**config.mk**
```make
export PLATFORM = ihp-sg13g2
export DESIGN_NAME = control_unit_flat
export DESIGN_NICKNAME = d
export VERILOG_FILES = /design/src/rtl/control_unit_if.sv /design/src/rtl/control_unit.sv /design/src/flat_wrapper.sv
export SDC_FILE = /design/constraint.sdc
export NUM_CORES = 1
export LEC_CHECK = 0
export ABC_AREA = 1
export BUFFER_PORTS_ARGS = -buffer_cell sg13g2_buf_2
export CAP_MARGIN = 10
export CORE_AREA = 22 22 85 88
export CTS_CLUSTER_SIZE = 7
export DETAILED_ROUTE_END_ITERATION = 10
export DIE_AREA = 0 0 107 110
export PLACE_DENSITY = 0.47
export SLEW_MARGIN = 20
export SYNTH_ARGS = -nofsm -noshare
export SYNTH_HDL_FRONTEND = slang
export SYNTH_SLANG_ARGS = --single-unit
```
**constraint.sdc**
```tcl
create_clock -name clk -period 1.32 [get_ports clk]
set_input_delay 0.066 -clock clk [delete_from_list [all_inputs] [get_ports clk]]
set_output_delay 0.066 -clock clk [all_outputs]
set_load 0.02 [all_outputs]
```
**src/rtl/control_unit_if.sv**
```systemverilog
// rtl/control_unit_if.sv - control_unit instruction/flag inputs and datapath strobe bundle
interface control_unit_if #(
    parameter int WORD_WIDTH = 8
);
    logic [WORD_WIDTH-1:0] instruction;
    logic                  zero;
    logic                  Load_R0;
    logic                  Load_R1;
    logic                  Load_R2;
    logic                  Load_R3;
    logic                  Load_PC;
    logic                  Inc_PC;
    logic [2:0]            Sel_Bus_1_Mux;
    logic [1:0]            Sel_Bus_2_Mux;
    logic                  Load_IR;
    logic                  Load_Add_R;
    logic                  Load_Reg_Y;
    logic                  Load_Reg_Z;
    logic                  write;
    logic                  halted;

    modport master (
        input  instruction, zero,
        output Load_R0, Load_R1, Load_R2, Load_R3, Load_PC, Inc_PC,
               Sel_Bus_1_Mux, Sel_Bus_2_Mux, Load_IR, Load_Add_R,
               Load_Reg_Y, Load_Reg_Z, write, halted
    );

    modport slave (
        output instruction, zero,
        input  Load_R0, Load_R1, Load_R2, Load_R3, Load_PC, Inc_PC,
               Sel_Bus_1_Mux, Sel_Bus_2_Mux, Load_IR, Load_Add_R,
               Load_Reg_Y, Load_Reg_Z, write, halted
    );
endinterface

```
**src/rtl/control_unit.sv**
```systemverilog
// rtl/control_unit.sv - fetch/decode/execute sequencer for the 8-bit RISC machine
module control_unit #(
    parameter int WORD_WIDTH = 8
) (
    input  logic          clk,
    input  logic          rst,
    control_unit_if.master cu
);
    typedef enum logic [3:0] {
        S_idle = 4'd0,
        S_fet1 = 4'd1,
        S_fet2 = 4'd2,
        S_dec  = 4'd3,
        S_ex1  = 4'd4,
        S_rd1  = 4'd5,
        S_rd2  = 4'd6,
        S_wr1  = 4'd7,
        S_wr2  = 4'd8,
        S_br1  = 4'd9,
        S_br2  = 4'd10,
        S_halt = 4'd11
    } state_t;

    localparam logic [3:0] OP_NOP = 4'd0;
    localparam logic [3:0] OP_ADD = 4'd1;
    localparam logic [3:0] OP_SUB = 4'd2;
    localparam logic [3:0] OP_AND = 4'd3;
    localparam logic [3:0] OP_NOT = 4'd4;
    localparam logic [3:0] OP_RD  = 4'd5;
    localparam logic [3:0] OP_WR  = 4'd6;
    localparam logic [3:0] OP_BR  = 4'd7;
    localparam logic [3:0] OP_BRZ = 4'd8;

    localparam logic [2:0] SEL1_PC  = 3'd4;
    localparam logic [1:0] SEL2_ALU = 2'd0;
    localparam logic [1:0] SEL2_BUS = 2'd1;
    localparam logic [1:0] SEL2_MEM = 2'd2;

    state_t     state;
    state_t     state_next;
    logic [3:0] opcode;
    logic [1:0] src;
    logic [1:0] dest;
    logic [3:0] load_r;

    assign opcode = cu.instruction[WORD_WIDTH-1 -: 4];
    assign src    = cu.instruction[3:2];
    assign dest   = cu.instruction[1:0];

    always_ff @(posedge clk or posedge rst) begin
        if (rst) begin
            state <= S_idle;
        end else begin
            state <= state_next;
        end
    end

    always_comb begin
        state_next = S_halt;
        case (state)
            S_idle: state_next = S_fet1;
            S_fet1: state_next = S_fet2;
            S_fet2: state_next = S_dec;
            S_dec: begin
                case (opcode)
                    OP_NOP:                 state_next = S_fet1;
                    OP_ADD, OP_SUB, OP_AND: state_next = S_ex1;
                    OP_NOT:                 state_next = S_fet1;
                    OP_RD:                  state_next = S_rd1;
                    OP_WR:                  state_next = S_wr1;
                    OP_BR:                  state_next = S_br1;
                    OP_BRZ:                 state_next = cu.zero ? S_br1 : S_fet1;
                    default:                state_next = S_halt;
                endcase
            end
            S_ex1:  state_next = S_fet1;
            S_rd1:  state_next = S_rd2;
            S_rd2:  state_next = S_fet1;
            S_wr1:  state_next = S_wr2;
            S_wr2:  state_next = S_fet1;
            S_br1:  state_next = S_br2;
            S_br2:  state_next = S_fet1;
            S_halt: state_next = S_halt;
            default: state_next = S_halt;
        endcase
    end

    // Register-file loads go through a one-hot vector so only dest can ever fire.
    always_comb begin
        load_r           = 4'b0000;
        cu.Load_PC       = 1'b0;
        cu.Inc_PC        = 1'b0;
        cu.Sel_Bus_1_Mux = 3'd0;
        cu.Sel_Bus_2_Mux = 2'd0;
        cu.Load_IR       = 1'b0;
        cu.Load_Add_R    = 1'b0;
        cu.Load_Reg_Y    = 1'b0;
        cu.Load_Reg_Z    = 1'b0;
        cu.write         = 1'b0;
        cu.halted        = 1'b0;
        case (state)
            S_fet1: begin
                cu.Sel_Bus_1_Mux = SEL1_PC;
                cu.Sel_Bus_2_Mux = SEL2_BUS;
                cu.Load_Add_R    = 1'b1;
            end
            S_fet2: begin
                cu.Sel_Bus_2_Mux = SEL2_MEM;
                cu.Load_IR       = 1'b1;
                cu.Inc_PC        = 1'b1;
            end
            S_dec: begin
                case (opcode)
                    OP_ADD, OP_SUB, OP_AND: begin
                        cu.Sel_Bus_1_Mux = {1'b0, src};
                        cu.Sel_Bus_2_Mux = SEL2_BUS;
                        cu.Load_Reg_Y    = 1'b1;
                    end
                    OP_NOT: begin
                        cu.Sel_Bus_1_Mux = {1'b0, src};
                        cu.Sel_Bus_2_Mux = SEL2_ALU;
                        cu.Load_Reg_Z    = 1'b1;
                        load_r[dest]     = 1'b1;
                    end
                    OP_RD, OP_WR, OP_BR: begin
                        cu.Sel_Bus_1_Mux = SEL1_PC;
                        cu.Sel_Bus_2_Mux = SEL2_BUS;
                        cu.Load_Add_R    = 1'b1;
                    end
                    OP_BRZ: begin
                        if (cu.zero) begin
                            cu.Sel_Bus_1_Mux = SEL1_PC;
                            cu.Sel_Bus_2_Mux = SEL2_BUS;
                            cu.Load_Add_R    = 1'b1;
                        end else begin
                            // Not taken: step PC over the branch-target byte.
                            cu.Inc_PC = 1'b1;
                        end
                    end
                    default: begin
                    end
                endcase
            end
            S_ex1: begin
                cu.Sel_Bus_1_Mux = {1'b0, dest};
                cu.Sel_Bus_2_Mux = SEL2_ALU;
                cu.Load_Reg_Z    = 1'b1;
                load_r[dest]     = 1'b1;
            end
            S_rd1, S_wr1: begin
                cu.Sel_Bus_2_Mux = SEL2_MEM;
                cu.Load_Add_R    = 1'b1;
                cu.Inc_PC        = 1'b1;
            end
            S_rd2: begin
                cu.Sel_Bus_2_Mux = SEL2_MEM;
                load_r[dest]     = 1'b1;
            end
            S_wr2: begin
                cu.Sel_Bus_1_Mux = {1'b0, src};
                cu.write         = 1'b1;
            end
            S_br1: begin
                cu.Sel_Bus_2_Mux = SEL2_MEM;
                cu.Load_Add_R    = 1'b1;
            end
            S_br2: begin
                cu.Sel_Bus_2_Mux = SEL2_MEM;
                cu.Load_PC       = 1'b1;
            end
            S_halt: begin
                cu.halted = 1'b1;
            end
            default: begin
            end
        endcase
    end

    assign cu.Load_R0 = load_r[0];
    assign cu.Load_R1 = load_r[1];
    assign cu.Load_R2 = load_r[2];
    assign cu.Load_R3 = load_r[3];
endmodule

```
**src/flat_wrapper.sv**
```systemverilog
// flat-port wrapper written by rule: the top's interface ports become plain ports
module control_unit_flat 
#(
    parameter int WORD_WIDTH = 8
)
  (clk, rst, cu_instruction, cu_zero, cu_Load_R0, cu_Load_R1, cu_Load_R2, cu_Load_R3, cu_Load_PC, cu_Inc_PC, cu_Sel_Bus_1_Mux, cu_Sel_Bus_2_Mux, cu_Load_IR, cu_Load_Add_R, cu_Load_Reg_Y, cu_Load_Reg_Z, cu_write, cu_halted);
  control_unit_if #(.WORD_WIDTH(WORD_WIDTH)) cu_i ();
  input  logic clk;
  input  logic rst;
  input wire logic [$bits(cu_i.instruction)-1:0] cu_instruction;
  input wire logic [$bits(cu_i.zero)-1:0] cu_zero;
  output wire logic [$bits(cu_i.Load_R0)-1:0] cu_Load_R0;
  output wire logic [$bits(cu_i.Load_R1)-1:0] cu_Load_R1;
  output wire logic [$bits(cu_i.Load_R2)-1:0] cu_Load_R2;
  output wire logic [$bits(cu_i.Load_R3)-1:0] cu_Load_R3;
  output wire logic [$bits(cu_i.Load_PC)-1:0] cu_Load_PC;
  output wire logic [$bits(cu_i.Inc_PC)-1:0] cu_Inc_PC;
  output wire logic [$bits(cu_i.Sel_Bus_1_Mux)-1:0] cu_Sel_Bus_1_Mux;
  output wire logic [$bits(cu_i.Sel_Bus_2_Mux)-1:0] cu_Sel_Bus_2_Mux;
  output wire logic [$bits(cu_i.Load_IR)-1:0] cu_Load_IR;
  output wire logic [$bits(cu_i.Load_Add_R)-1:0] cu_Load_Add_R;
  output wire logic [$bits(cu_i.Load_Reg_Y)-1:0] cu_Load_Reg_Y;
  output wire logic [$bits(cu_i.Load_Reg_Z)-1:0] cu_Load_Reg_Z;
  output wire logic [$bits(cu_i.write)-1:0] cu_write;
  output wire logic [$bits(cu_i.halted)-1:0] cu_halted;
  assign cu_i.instruction = cu_instruction;
  assign cu_i.zero = cu_zero;
  assign cu_Load_R0 = cu_i.Load_R0;
  assign cu_Load_R1 = cu_i.Load_R1;
  assign cu_Load_R2 = cu_i.Load_R2;
  assign cu_Load_R3 = cu_i.Load_R3;
  assign cu_Load_PC = cu_i.Load_PC;
  assign cu_Inc_PC = cu_i.Inc_PC;
  assign cu_Sel_Bus_1_Mux = cu_i.Sel_Bus_1_Mux;
  assign cu_Sel_Bus_2_Mux = cu_i.Sel_Bus_2_Mux;
  assign cu_Load_IR = cu_i.Load_IR;
  assign cu_Load_Add_R = cu_i.Load_Add_R;
  assign cu_Load_Reg_Y = cu_i.Load_Reg_Y;
  assign cu_Load_Reg_Z = cu_i.Load_Reg_Z;
  assign cu_write = cu_i.write;
  assign cu_halted = cu_i.halted;
  control_unit #(.WORD_WIDTH(WORD_WIDTH)) u_core (.clk(clk), .rst(rst), .cu(cu_i));
endmodule
```
==> metrics.yaml, run 1 <==
sta:
  drv_slew: 0
  timing.fmax_mhz: 944
  period_share: 0.803
  tns_ps: 0
  skew_ps: 1.24
  finalCriticalPeriod_ps: 1060
  relSlewSlack: 0.915
  setup_violations: 0
  fin_hold_ws_ps: 202
  worstMarginPinSlew_ps: 213
  drv_fanout: 0
  rsz0062_at_grt: "no"
  final_hold_viol_count: 0
clock_tree:
  htreeDepth: 1
  clock_sinks: 4
  cts_buffers: 3
  path_clk_slew_ps: 30
  cts_hold_repair.buffers: 0
  cts_setup_buffers: 0
  cts.repair.resized: 0
  ctsRootBufferMaster: "buf_2"
  insertion_delay_ps: 130
  cts_tree: "done"
  cts_buffer_depth: 2
floorplan:
  die_w_um: 107
  nWellTaps: 0
  core_um2: 4040
  die_height_um: 110
  rows: 17
  io_pins: 28
  dieArea_um2: 11800
  floorplan.initialDensity: 0.225
placement:
  portBuffers: 27
  hpwl_um: 2150
  gp_congestion: 0.480
  place_inst: 119
status:
  run_status: "completed"
detailed_routing:
  first_iter_violations: 43
  via_count: 624
  first_pass_iters: 2
  antenna_left: 0
  totalWireLength_um: 2390
  wl_per_cell_um: 19.6
  drc: 0
  vias_per_cell: 5.11
synth:
  synth_nets: 103
  synth_seq_cells: 4
  syn-mean-instance-area_um2: 9.88
  ys_seq_area_frac: 0.216
  ys_dominant_reg_cell: "dfrbpq_1"
  syn_area_um2: 909
  yosysWarnings: 1
  ys_types: 19
  syn_inst: 92
final_layout:
  largest_register: "u_core.state"
  fin_cells: 122
  final_common_cell: "buf_2"
  reg_top3: "u_core.state (4)"
  num_antenna_cells: 0
  drive_gt1_frac: 0.336
  largest_reg_flops: 4
  nNetsFinal: 135
  syn_to_final_growth_pct: 29.9
  final_cell_mix: "30 x buf_2, 18 x nor2_1, 15 x nand2_1"
power_and_ir_drop:
  powerDensity_nw_per_um2: 211
  power_leakage_nw: 180
  vdd_drop_max_mv: 1.10
  totalPowerFinal_w: 0.000250
grt:
  grt_max_degree: 7
  overflow: 0
  antenna_found_initial: 0
  grt_util_all_layers: 0.0290
  grt_pass1_wl_um: 3740
  grt_pass1_vias: 658
setup_path:
  rr_endpoint: "u_core.state[3]$_DFF_PP0_"
  start_kind: "register"
  crit_fanout: 6
  critical_path_class: "reg2out"
  rr_startpoint: "u_core.state[0]$_DFF_PP0_"
  required_ps: 1250
  regToRegSetupSlack_ps: 490
  reg2reg_depth: 6
  critPathArrivalTime_ps: 990
  endpoint_kind: "primary output"
run:
  cap_violations: 0
hold_path:
  hold_class: "in2async"
worst max path at each step:
stage / cells past startpoint / from / endpoint
3_3_place_gp: 7 / u_core.state[0]$_DFF_PP0_ / cu_Inc_PC
2_1_floorplan: 6 / u_core.state[0]$_DFF_PP0_ / cu_Load_R0
3_5_place_dp: 9 / u_core.state[0]$_DFF_PP0_ / cu_Sel_Bus_1_Mux[0]
6_report: 9 / u_core.state[0]$_DFF_PP0_ / cu_Sel_Bus_1_Mux[1]
4_1_cts: 9 / u_core.state[0]$_DFF_PP0_ / cu_Sel_Bus_1_Mux[0]
5_1_grt: 9 / u_core.state[0]$_DFF_PP0_ / cu_Sel_Bus_1_Mux[1]
metal layers:
layer   GRT usage  routed length [um]  up-vias
Metal5          0                   0        -
Metal4          0                   0        0
Metal3     0.0446                1040        0
Metal2     0.0748                1350      273
Metal1          -                   -      351
power breakdown:
part | switching (W) | internal, W | total [W]
sequential | 0 | 0.000151 | 0.000151
clock | 0.0000278 | 0.0000442 | 0.0000722
combinational | 0.0000148 | 0.0000120 | 0.0000268
worst max-delay path: stages, from the launching register on:
cell      delay, ps
dfrbpq_1        230
nand2_2         100
inv_2            40
nand2_2          80
inv_2            70
nand2_2          90
nand2_2          60
nand2_1          50
nand2_1          40
buf_2           100
cell families (layout without fill, tap and decap cells):
group	Yosys count	after routing	share of synthesized area
buffers and inverters	17	47	0.108
flip-flops	4	4	0.216
AND/OR/NAND/NOR	63	63	0.593
AO/OA/AOI/OAI	8	8	0.0838
through the flow:
step,setup WS [ps],utilization,cell area [um^2]
after global placement,389,0.286,1150
after detailed placement,405,0.286,1150
after floorplan,488,-,909
after global routing,143,0.292,1180
final,260,0.292,1180
after CTS,254,0.292,1180
synthesized netlist by cell type, types with 2 or more instances:
library cell   n  share of area
nor2_1        18           0.14
a21oi_1        5          0.050
nand3_1        7          0.070
inv_1         14          0.084
inv_2          3          0.024
nand2_1       15           0.12
nand2b_1       2          0.020
nor2_2         2          0.024
dfrbpq_1       4           0.22
nand2_2        4          0.048
nor3_1         8          0.080
nor2b_1        2          0.020
o21ai_1        2          0.020
final cells by class:
class	instances	area, um^2
fillers	307	2860
multi-input cells	71	615
repair buffers	27	245
flip-flops and latches	4	196
inverters	17	98.0
clock buffers	3	27.2
No activity file was read; power rests on OpenSTA's default activity.
==> inputs of run 2 (changes only) <==
==> constraint.sdc (replaced) <==
create_clock -name clk -period 1 [get_ports clk]
set_input_delay 0.05 -clock clk [delete_from_list [all_inputs] [get_ports clk]]
set_output_delay 0.05 -clock clk [all_outputs]
set_load 0.02 [all_outputs]
==> metrics.yaml, run 2 (synthesis results as in run 1) <==
status:
  run_status: "completed"
placement:
  gp_congestion: 0.480  # unchanged
  portBuffers: 27  # unchanged
  place_inst: 119  # unchanged
  hpwl_um: 2150  # unchanged
  dp_slack_ps: 101  # -304 ps
power_and_ir_drop:
  vdd_drop_max_mv: 1.56  # +42%
  p_sw_w: 0.0000578  # +35%
  combinationalPowerShare: 0.112  # +0.005
  powerDensity_nw_per_um2: 257  # +22%
  pwr-share-clk: 0.286  # -0.003
  switching_share: 0.174  # +0.00335
  power_leakage_nw: 174  # -3.0%
  seqPwrFrac: 0.602  # -0.002
  p_int_w: 0.000274  # +32%
final_layout:
  nNetsFinal: 143  # +5.9%
  syn_to_final_growth_pct: 41.9
  largest_register: "u_core.state"
  final_cell_mix: "31 x buf_2, 15 x nor2_1, 14 x inv_1"
  largest_reg_flops: 4  # unchanged
  final_util: 0.319  # +0.0269
  reg_top3: "u_core.state (4)"
  final_common_cell: "buf_2"
  drive_gt1_frac: 0.408  # +0.0716
  num_antenna_cells: 0  # unchanged
  fin_cells: 130  # +6.6%
floorplan:
  io_pins: 28  # unchanged
  die_height_um: 110  # unchanged
  rows: 17  # unchanged
  die_w_um: 107  # unchanged
  nWellTaps: 0  # unchanged
  floorplan.initialDensity: 0.225  # unchanged
  dieArea_um2: 11800  # unchanged
  core_um2: 4040  # unchanged
detailed_routing:
  metal4_length_um: 0  # unchanged
  vias_per_cell: 5.12  # +0.16%
  metal2Wirelength_um: 1440  # +6.7%
  totalWireLength_um: 2520  # +5.3%
  via_count: 666  # +6.7%
  first_pass_iters: 4  # +2
  first_iter_violations: 31  # -28%
  antenna_left: 0  # unchanged
  drc: 0  # unchanged
  wl_metal3_um: 1080  # +3.5%
  wl_per_cell_um: 19.4  # -1.2%
setup_path:
  critical_path_class: "reg2out"
  required_ps: 950  # -300 ps
  crit_fanout: 5  # -1
  start_kind: "register"
  critPathArrivalTime_ps: 940  # -50 ps
  endpoint_kind: "primary output"
clock_tree:
  htreeDepth: 1  # unchanged
  cts_tree: "done"
  ctsRootBufferMaster: "buf_2"
  path_clk_slew_ps: 30  # about the same
  insertion_delay_ps: 130  # about the same
  cts_buffer_depth: 2  # unchanged
  clock_sinks: 4  # unchanged
  cts_buffers: 3  # unchanged
grt:
  grt_pass1_wl_um: 3770  # +0.56%
  antenna_found_initial: 0  # unchanged
  grt_pass1_vias: 661  # +0.46%
  grt_util_all_layers: 0.0292  # +0.000180
  overflow: 0  # unchanged
  grt_max_degree: 7  # unchanged
sta:
  finalCriticalPeriod_ps: 992
  rsz0062_at_grt: "yes"
  drv_fanout: 0  # unchanged
  relSlewSlack: 0.908  # -0.00684
  tns_ps: 0  # unchanged
  final_hold_viol_count: 0  # unchanged
  setup_violations: 0  # unchanged
  setup_ws_ps: 7.95  # -252 ps
  timing.fmax_mhz: 1010
  drv_slew: 0  # unchanged
  skew_ps: 0.936  # -0.309 ps
  period_share: 0.992
  worstMarginPinSlew_ps: 231  # +17.2 ps
run:
  cap_violations: 0  # unchanged
hold_path:
  hold_class: "in2async"
==> run 2: final cells by class <==
cell class / count / area [um^2]
fillers: 302 / 2750
multi-input cells: 71 / 660
repair buffers: 35 / 305
flip-flops and latches: 4 / 200
inverters: 17 / 98.0
clock buffers: 3 / 27.2
==> run 2: final timing paths <==
kind,start,end,slack (ps),cells past startpoint
setup / recovery,u_core.state[2]$_DFF_PP0_,cu_Load_R3,8,6
hold / removal,rst,u_core.state[3]$_DFF_PP0_,190,2
setup reg to reg,u_core.state[2]$_DFF_PP0_,u_core.state[1]$_DFF_PP0_,190,6
hold reg to reg,u_core.state[0]$_DFF_PP0_,u_core.state[2]$_DFF_PP0_,450,4
max in group asynchronous,rst,u_core.state[1]$_DFF_PP0_,790,2
min in group clk,cu_instruction[6],u_core.state[0]$_DFF_PP0_,210,3
==> run 2: power groups by stage <==
stage	combinational (W)	clock (W)	sequential, W
after floorplan	0.0000135	0	0.000201
after global placement	0.0000345	0	0.000201
after detailed placement	0.0000355	0	0.000201
after CTS	0.0000356	0.0000974	0.000199
after global routing	0.0000406	0.000108	0.000199
final	0.0000371	0.0000950	0.000200
==> run 2: metal layers <==
layer | global-route usage | up-vias | part of all wire
Metal5 | 0 | - | 0
Metal4 | 0 | 0 | 0
Metal3 | 0.0449 | 0 | 0.43
Metal2 | 0.0752 | 298 | 0.57
Metal1 | - | 368 | -
==> run 2: through the flow <==
stage / power (W) / area [um^2] / hold WS (ps)
global route: 0.000348 / 1290 / 200
CTS: 0.000332 / 1190 / 191
global placement: 0.000235 / 1150 / 309
finish: 0.000332 / 1290 / 187
floorplan: 0.000214 / 909 / 159
detailed placement: 0.000236 / 1150 / 310
==> run 2: repair_timing <==
action,in CTS,in global routing
pin swaps,0,0
hold buffers,0,0
endpoints found under the setup margin,10,11
resized for setup,2,9
cloned,0,0
setup buffers,1,7
==> run 2: critical path: stages, from the launching register on <==
cell      delay, ps
dfrbpq_1        210
nor2_2           80
nand2_2         100
nor2_2          110
nor3_2           80
nor3_1           90
buf_2           130
==> inputs of run 3 (changes only) <==
--- a/config.mk
+++ b/config.mk
@@ -5,14 +5,14 @@
 export SDC_FILE = /design/constraint.sdc
 export NUM_CORES = 1
 export LEC_CHECK = 0
-export ABC_AREA = 1
+export ABC_AREA = 0
 export BUFFER_PORTS_ARGS = -buffer_cell sg13g2_buf_2
 export CAP_MARGIN = 10
 export CORE_AREA = 22 22 85 88
 export CTS_CLUSTER_SIZE = 7
 export DETAILED_ROUTE_END_ITERATION = 10
 export DIE_AREA = 0 0 107 110
-export PLACE_DENSITY = 0.47
+export PLACE_DENSITY = 0.52
 export SLEW_MARGIN = 20
 export SYNTH_ARGS = -nofsm -noshare
 export SYNTH_HDL_FRONTEND = slang
==> metrics.yaml, run 3 <==
status:
  run_status: "completed"
sta:
  timing.fmax_mhz: 1060  # +4.8%
  rsz0062_at_grt: "no"
  tns_ps: 0  # unchanged
  period_share: 0.946  # -0.0458
  skew_ps: 0.259  # -0.677 ps
  worstMarginPinSlew_ps: 165  # -65.3 ps
  finalCriticalPeriod_ps: 946  # -45.8 ps
  drv_slew: 0  # unchanged
  relSlewSlack: 0.934  # +0.0260
  final_hold_viol_count: 0  # unchanged
  drv_fanout: 0  # unchanged
  setup_violations: 0  # unchanged
setup_path:
  crit_buf_inv: 2  # +1
  crit_top_cell: "buf_2"
  rr_endpoint: "u_core.state[2]$_DFF_PP0_"
  rr_startpoint: "u_core.state[1]$_DFF_PP0_"
  slowest_stage: "dfrbpq_2"
  start_kind: "register"
  reg2reg_depth: 4  # -2
  critPathArrivalTime_ps: 900  # -40 ps
  critical_path_class: "reg2out"
  path_delay_family: "simple AND/OR/NAND/NOR gates"
  regToRegSetupSlack_ps: 180  # about the same
  crit_end: "cu_Load_R0"
  critPathMaxStageDelay_ps: 210  # about the same
  crit_fanout: 6  # +1
  path_depth: 5  # -1
  cp-startpoint: "u_core.state[0]$_DFF_PP0_"
  endpoint_kind: "primary output"
  required_ps: 950  # about the same
  crit_chain: "and2_2 > nand4_1 > buf_2 > a21oi_1 > buf_2"
floorplan:
  floorplan.initialDensity: 0.267  # +0.0422
  io_pins: 28  # unchanged
  die_w_um: 107  # unchanged
  die_height_um: 110  # unchanged
  core_um2: 4040  # unchanged
  dieArea_um2: 11800  # unchanged
  nWellTaps: 0  # unchanged
  rows: 17  # unchanged
synth:
  synth_commonest_cells: "14 x a21oi_1, 7 x nand2_1, 7 x nor2b_1, 7 x o21ai_1"
  synth_largest_area_cell: "dfrbpq_1"
  synth_top_cell_area_share: 0.182  # -0.0340
  ys_dominant_reg_cell: "dfrbpq_1"
  ys_types: 26  # +7
  ys_seq_area_frac: 0.182  # -0.0340
  syn_inst: 93  # +1.1%
  yosysWarnings: 1  # unchanged
  syn-mean-instance-area_um2: 11.6  # +17%
  synth_nets: 104  # +0.97%
  syn_area_um2: 1080  # +19%
  yosysMostFrequentCell: "a21oi_1"
  synth_area_leaders: "dfrbpq_1 18%, a21oi_1 12%, nor2b_1 5.9%"
  synth_seq_cells: 4  # unchanged
grt:
  antenna_found_initial: 0  # unchanged
  overflow: 0  # unchanged
  grt_util_all_layers: 0.0350  # +0.00584
  grt_max_degree: 9  # +2
  grt_pass1_vias: 765  # +16%
  grt_pass1_wl_um: 4580  # +22%
power_and_ir_drop:
  switching_share: 0.193  # +0.0186
  vdd_drop_max_mv: 1.86  # +19%
  p_sw_w: 0.0000676  # +17%
  combinationalPowerShare: 0.157  # +0.045
  seqPwrFrac: 0.571  # -0.031
  power_leakage_nw: 168  # -3.6%
  p_int_w: 0.000283  # +3.3%
  pwr-share-clk: 0.272  # -0.014
  totalPowerFinal_w: 0.000351  # +5.7%
  powerDensity_nw_per_um2: 252  # -2.1%
final_layout:
  largest_reg_flops: 4  # unchanged
  syn_to_final_growth_pct: 28.9
  num_antenna_cells: 0  # unchanged
  final_cell_mix: "36 x buf_2, 14 x a21oi_1, 9 x buf_1"
  largest_register: "u_core.state"
  final_util: 0.344  # +0.0251
  drive_gt1_frac: 0.336  # -0.0718
  nNetsFinal: 144  # +0.70%
  final_common_cell: "buf_2"
  reg_top3: "u_core.state (4)"
placement:
  hpwl_um: 2510  # +17%
  gp_congestion: 0.498  # +3.6%
  portBuffers: 27  # unchanged
detailed_routing:
  metal4_length_um: 7  # +7 um
  first_pass_iters: 4  # unchanged
  antenna_left: 0  # unchanged
  drc: 0  # unchanged
  wl_per_cell_um: 23.0  # +19%
  via_count: 761  # +14%
  totalWireLength_um: 3020  # +20%
  vias_per_cell: 5.81  # +13%
  first_iter_violations: 73  # +140%
  wl_metal3_um: 1330  # +24%
  metal2Wirelength_um: 1680  # +16%
clock_tree:
  clock_sinks: 4  # unchanged
  path_clk_slew_ps: 30  # about the same
  cts_tree: "done"
  htreeDepth: 1  # unchanged
  cts_buffers: 3  # unchanged
  cts_buffer_depth: 2  # unchanged
  insertion_delay_ps: 130  # about the same
  ctsRootBufferMaster: "buf_2"
hold_path:
  hold_class: "in2reg"
run:
  cap_violations: 0  # unchanged
run 3: area by class of cell:
type                       count  area (um^2)
clock buffer                   3         27.2
fill                         293         2650
inverter                       5         27.2
multi-input combinational     77          769
sequential                     4          203
timing repair buffer          42          365
run 3: kinds of logic after synthesis:
| kind of cell | share of synthesized area |
|---|---|
| AOI/OAI and AO/OA | 0.262 |
| xor gates and xnor gates | 0.0134 |
| buffers and inverters | 0.109 |
| DFF | 0.182 |
| and+or+nand+nor | 0.434 |
run 3: metal layers:
layer   track usage  part of all wire
Metal5            0                 0
Metal4            0            0.0023
Metal3       0.0557              0.44
Metal2       0.0878              0.56
run 3: power by group through the flow:
stage | clock network, W | registers (W) | logic [W]
5_1_grt | 0.000108 | 0.000200 | 0.0000604
3_3_place_gp | 0 | 0.000201 | 0.0000532
6_report | 0.0000955 | 0.000200 | 0.0000549
2_1_floorplan | 0 | 0.000201 | 0.0000270
4_1_cts | 0.0000986 | 0.000199 | 0.0000547
3_5_place_dp | 0 | 0.000201 | 0.0000545
run 3: stage by stage:
| step | cells | setup slack [ps] | hold slack [ps] | area (um^2) |
|---|---|---|---|---|
| after global routing | 131 | 3.29 | 178 | 1390 |
| after detailed placement | 121 | 88.8 | 305 | 1290 |
| after CTS | 128 | 5.89 | 164 | 1360 |
| final | 131 | 53.8 | 167 | 1390 |
| after global placement | 121 | 121 | 303 | 1290 |
| after floorplan | 93 | 136 | 176 | 1080 |
run 3: worst min path at each step:
stage                      start                        end  slack, ps  cells after the start
5_1_grt        cu_instruction[6]  u_core.state[1]$_DFF_PP0_        180                      3
3_5_place_dp   cu_instruction[6]  u_core.state[1]$_DFF_PP0_        310                      3
3_3_place_gp   cu_instruction[6]  u_core.state[1]$_DFF_PP0_        300                      3
6_report       cu_instruction[6]  u_core.state[1]$_DFF_PP0_        170                      3
4_1_cts        cu_instruction[6]  u_core.state[1]$_DFF_PP0_        160                      3
2_1_floorplan  cu_instruction[6]  u_core.state[1]$_DFF_PP0_        180                      2
run 3: what timing repair did:
item,in CTS,in global routing
pin swaps,2,1
hold buffers,0,0
resized for setup,1,7
setup buffers,4,3
setup endpoints to repair,6,11
run 3: worst min-delay path: cells and delay by family:
| kind | cells | cell delay (ps) |
|---|---|---|
| compound gates | 2 | 120 |
| buf+inv | 1 | 90 |
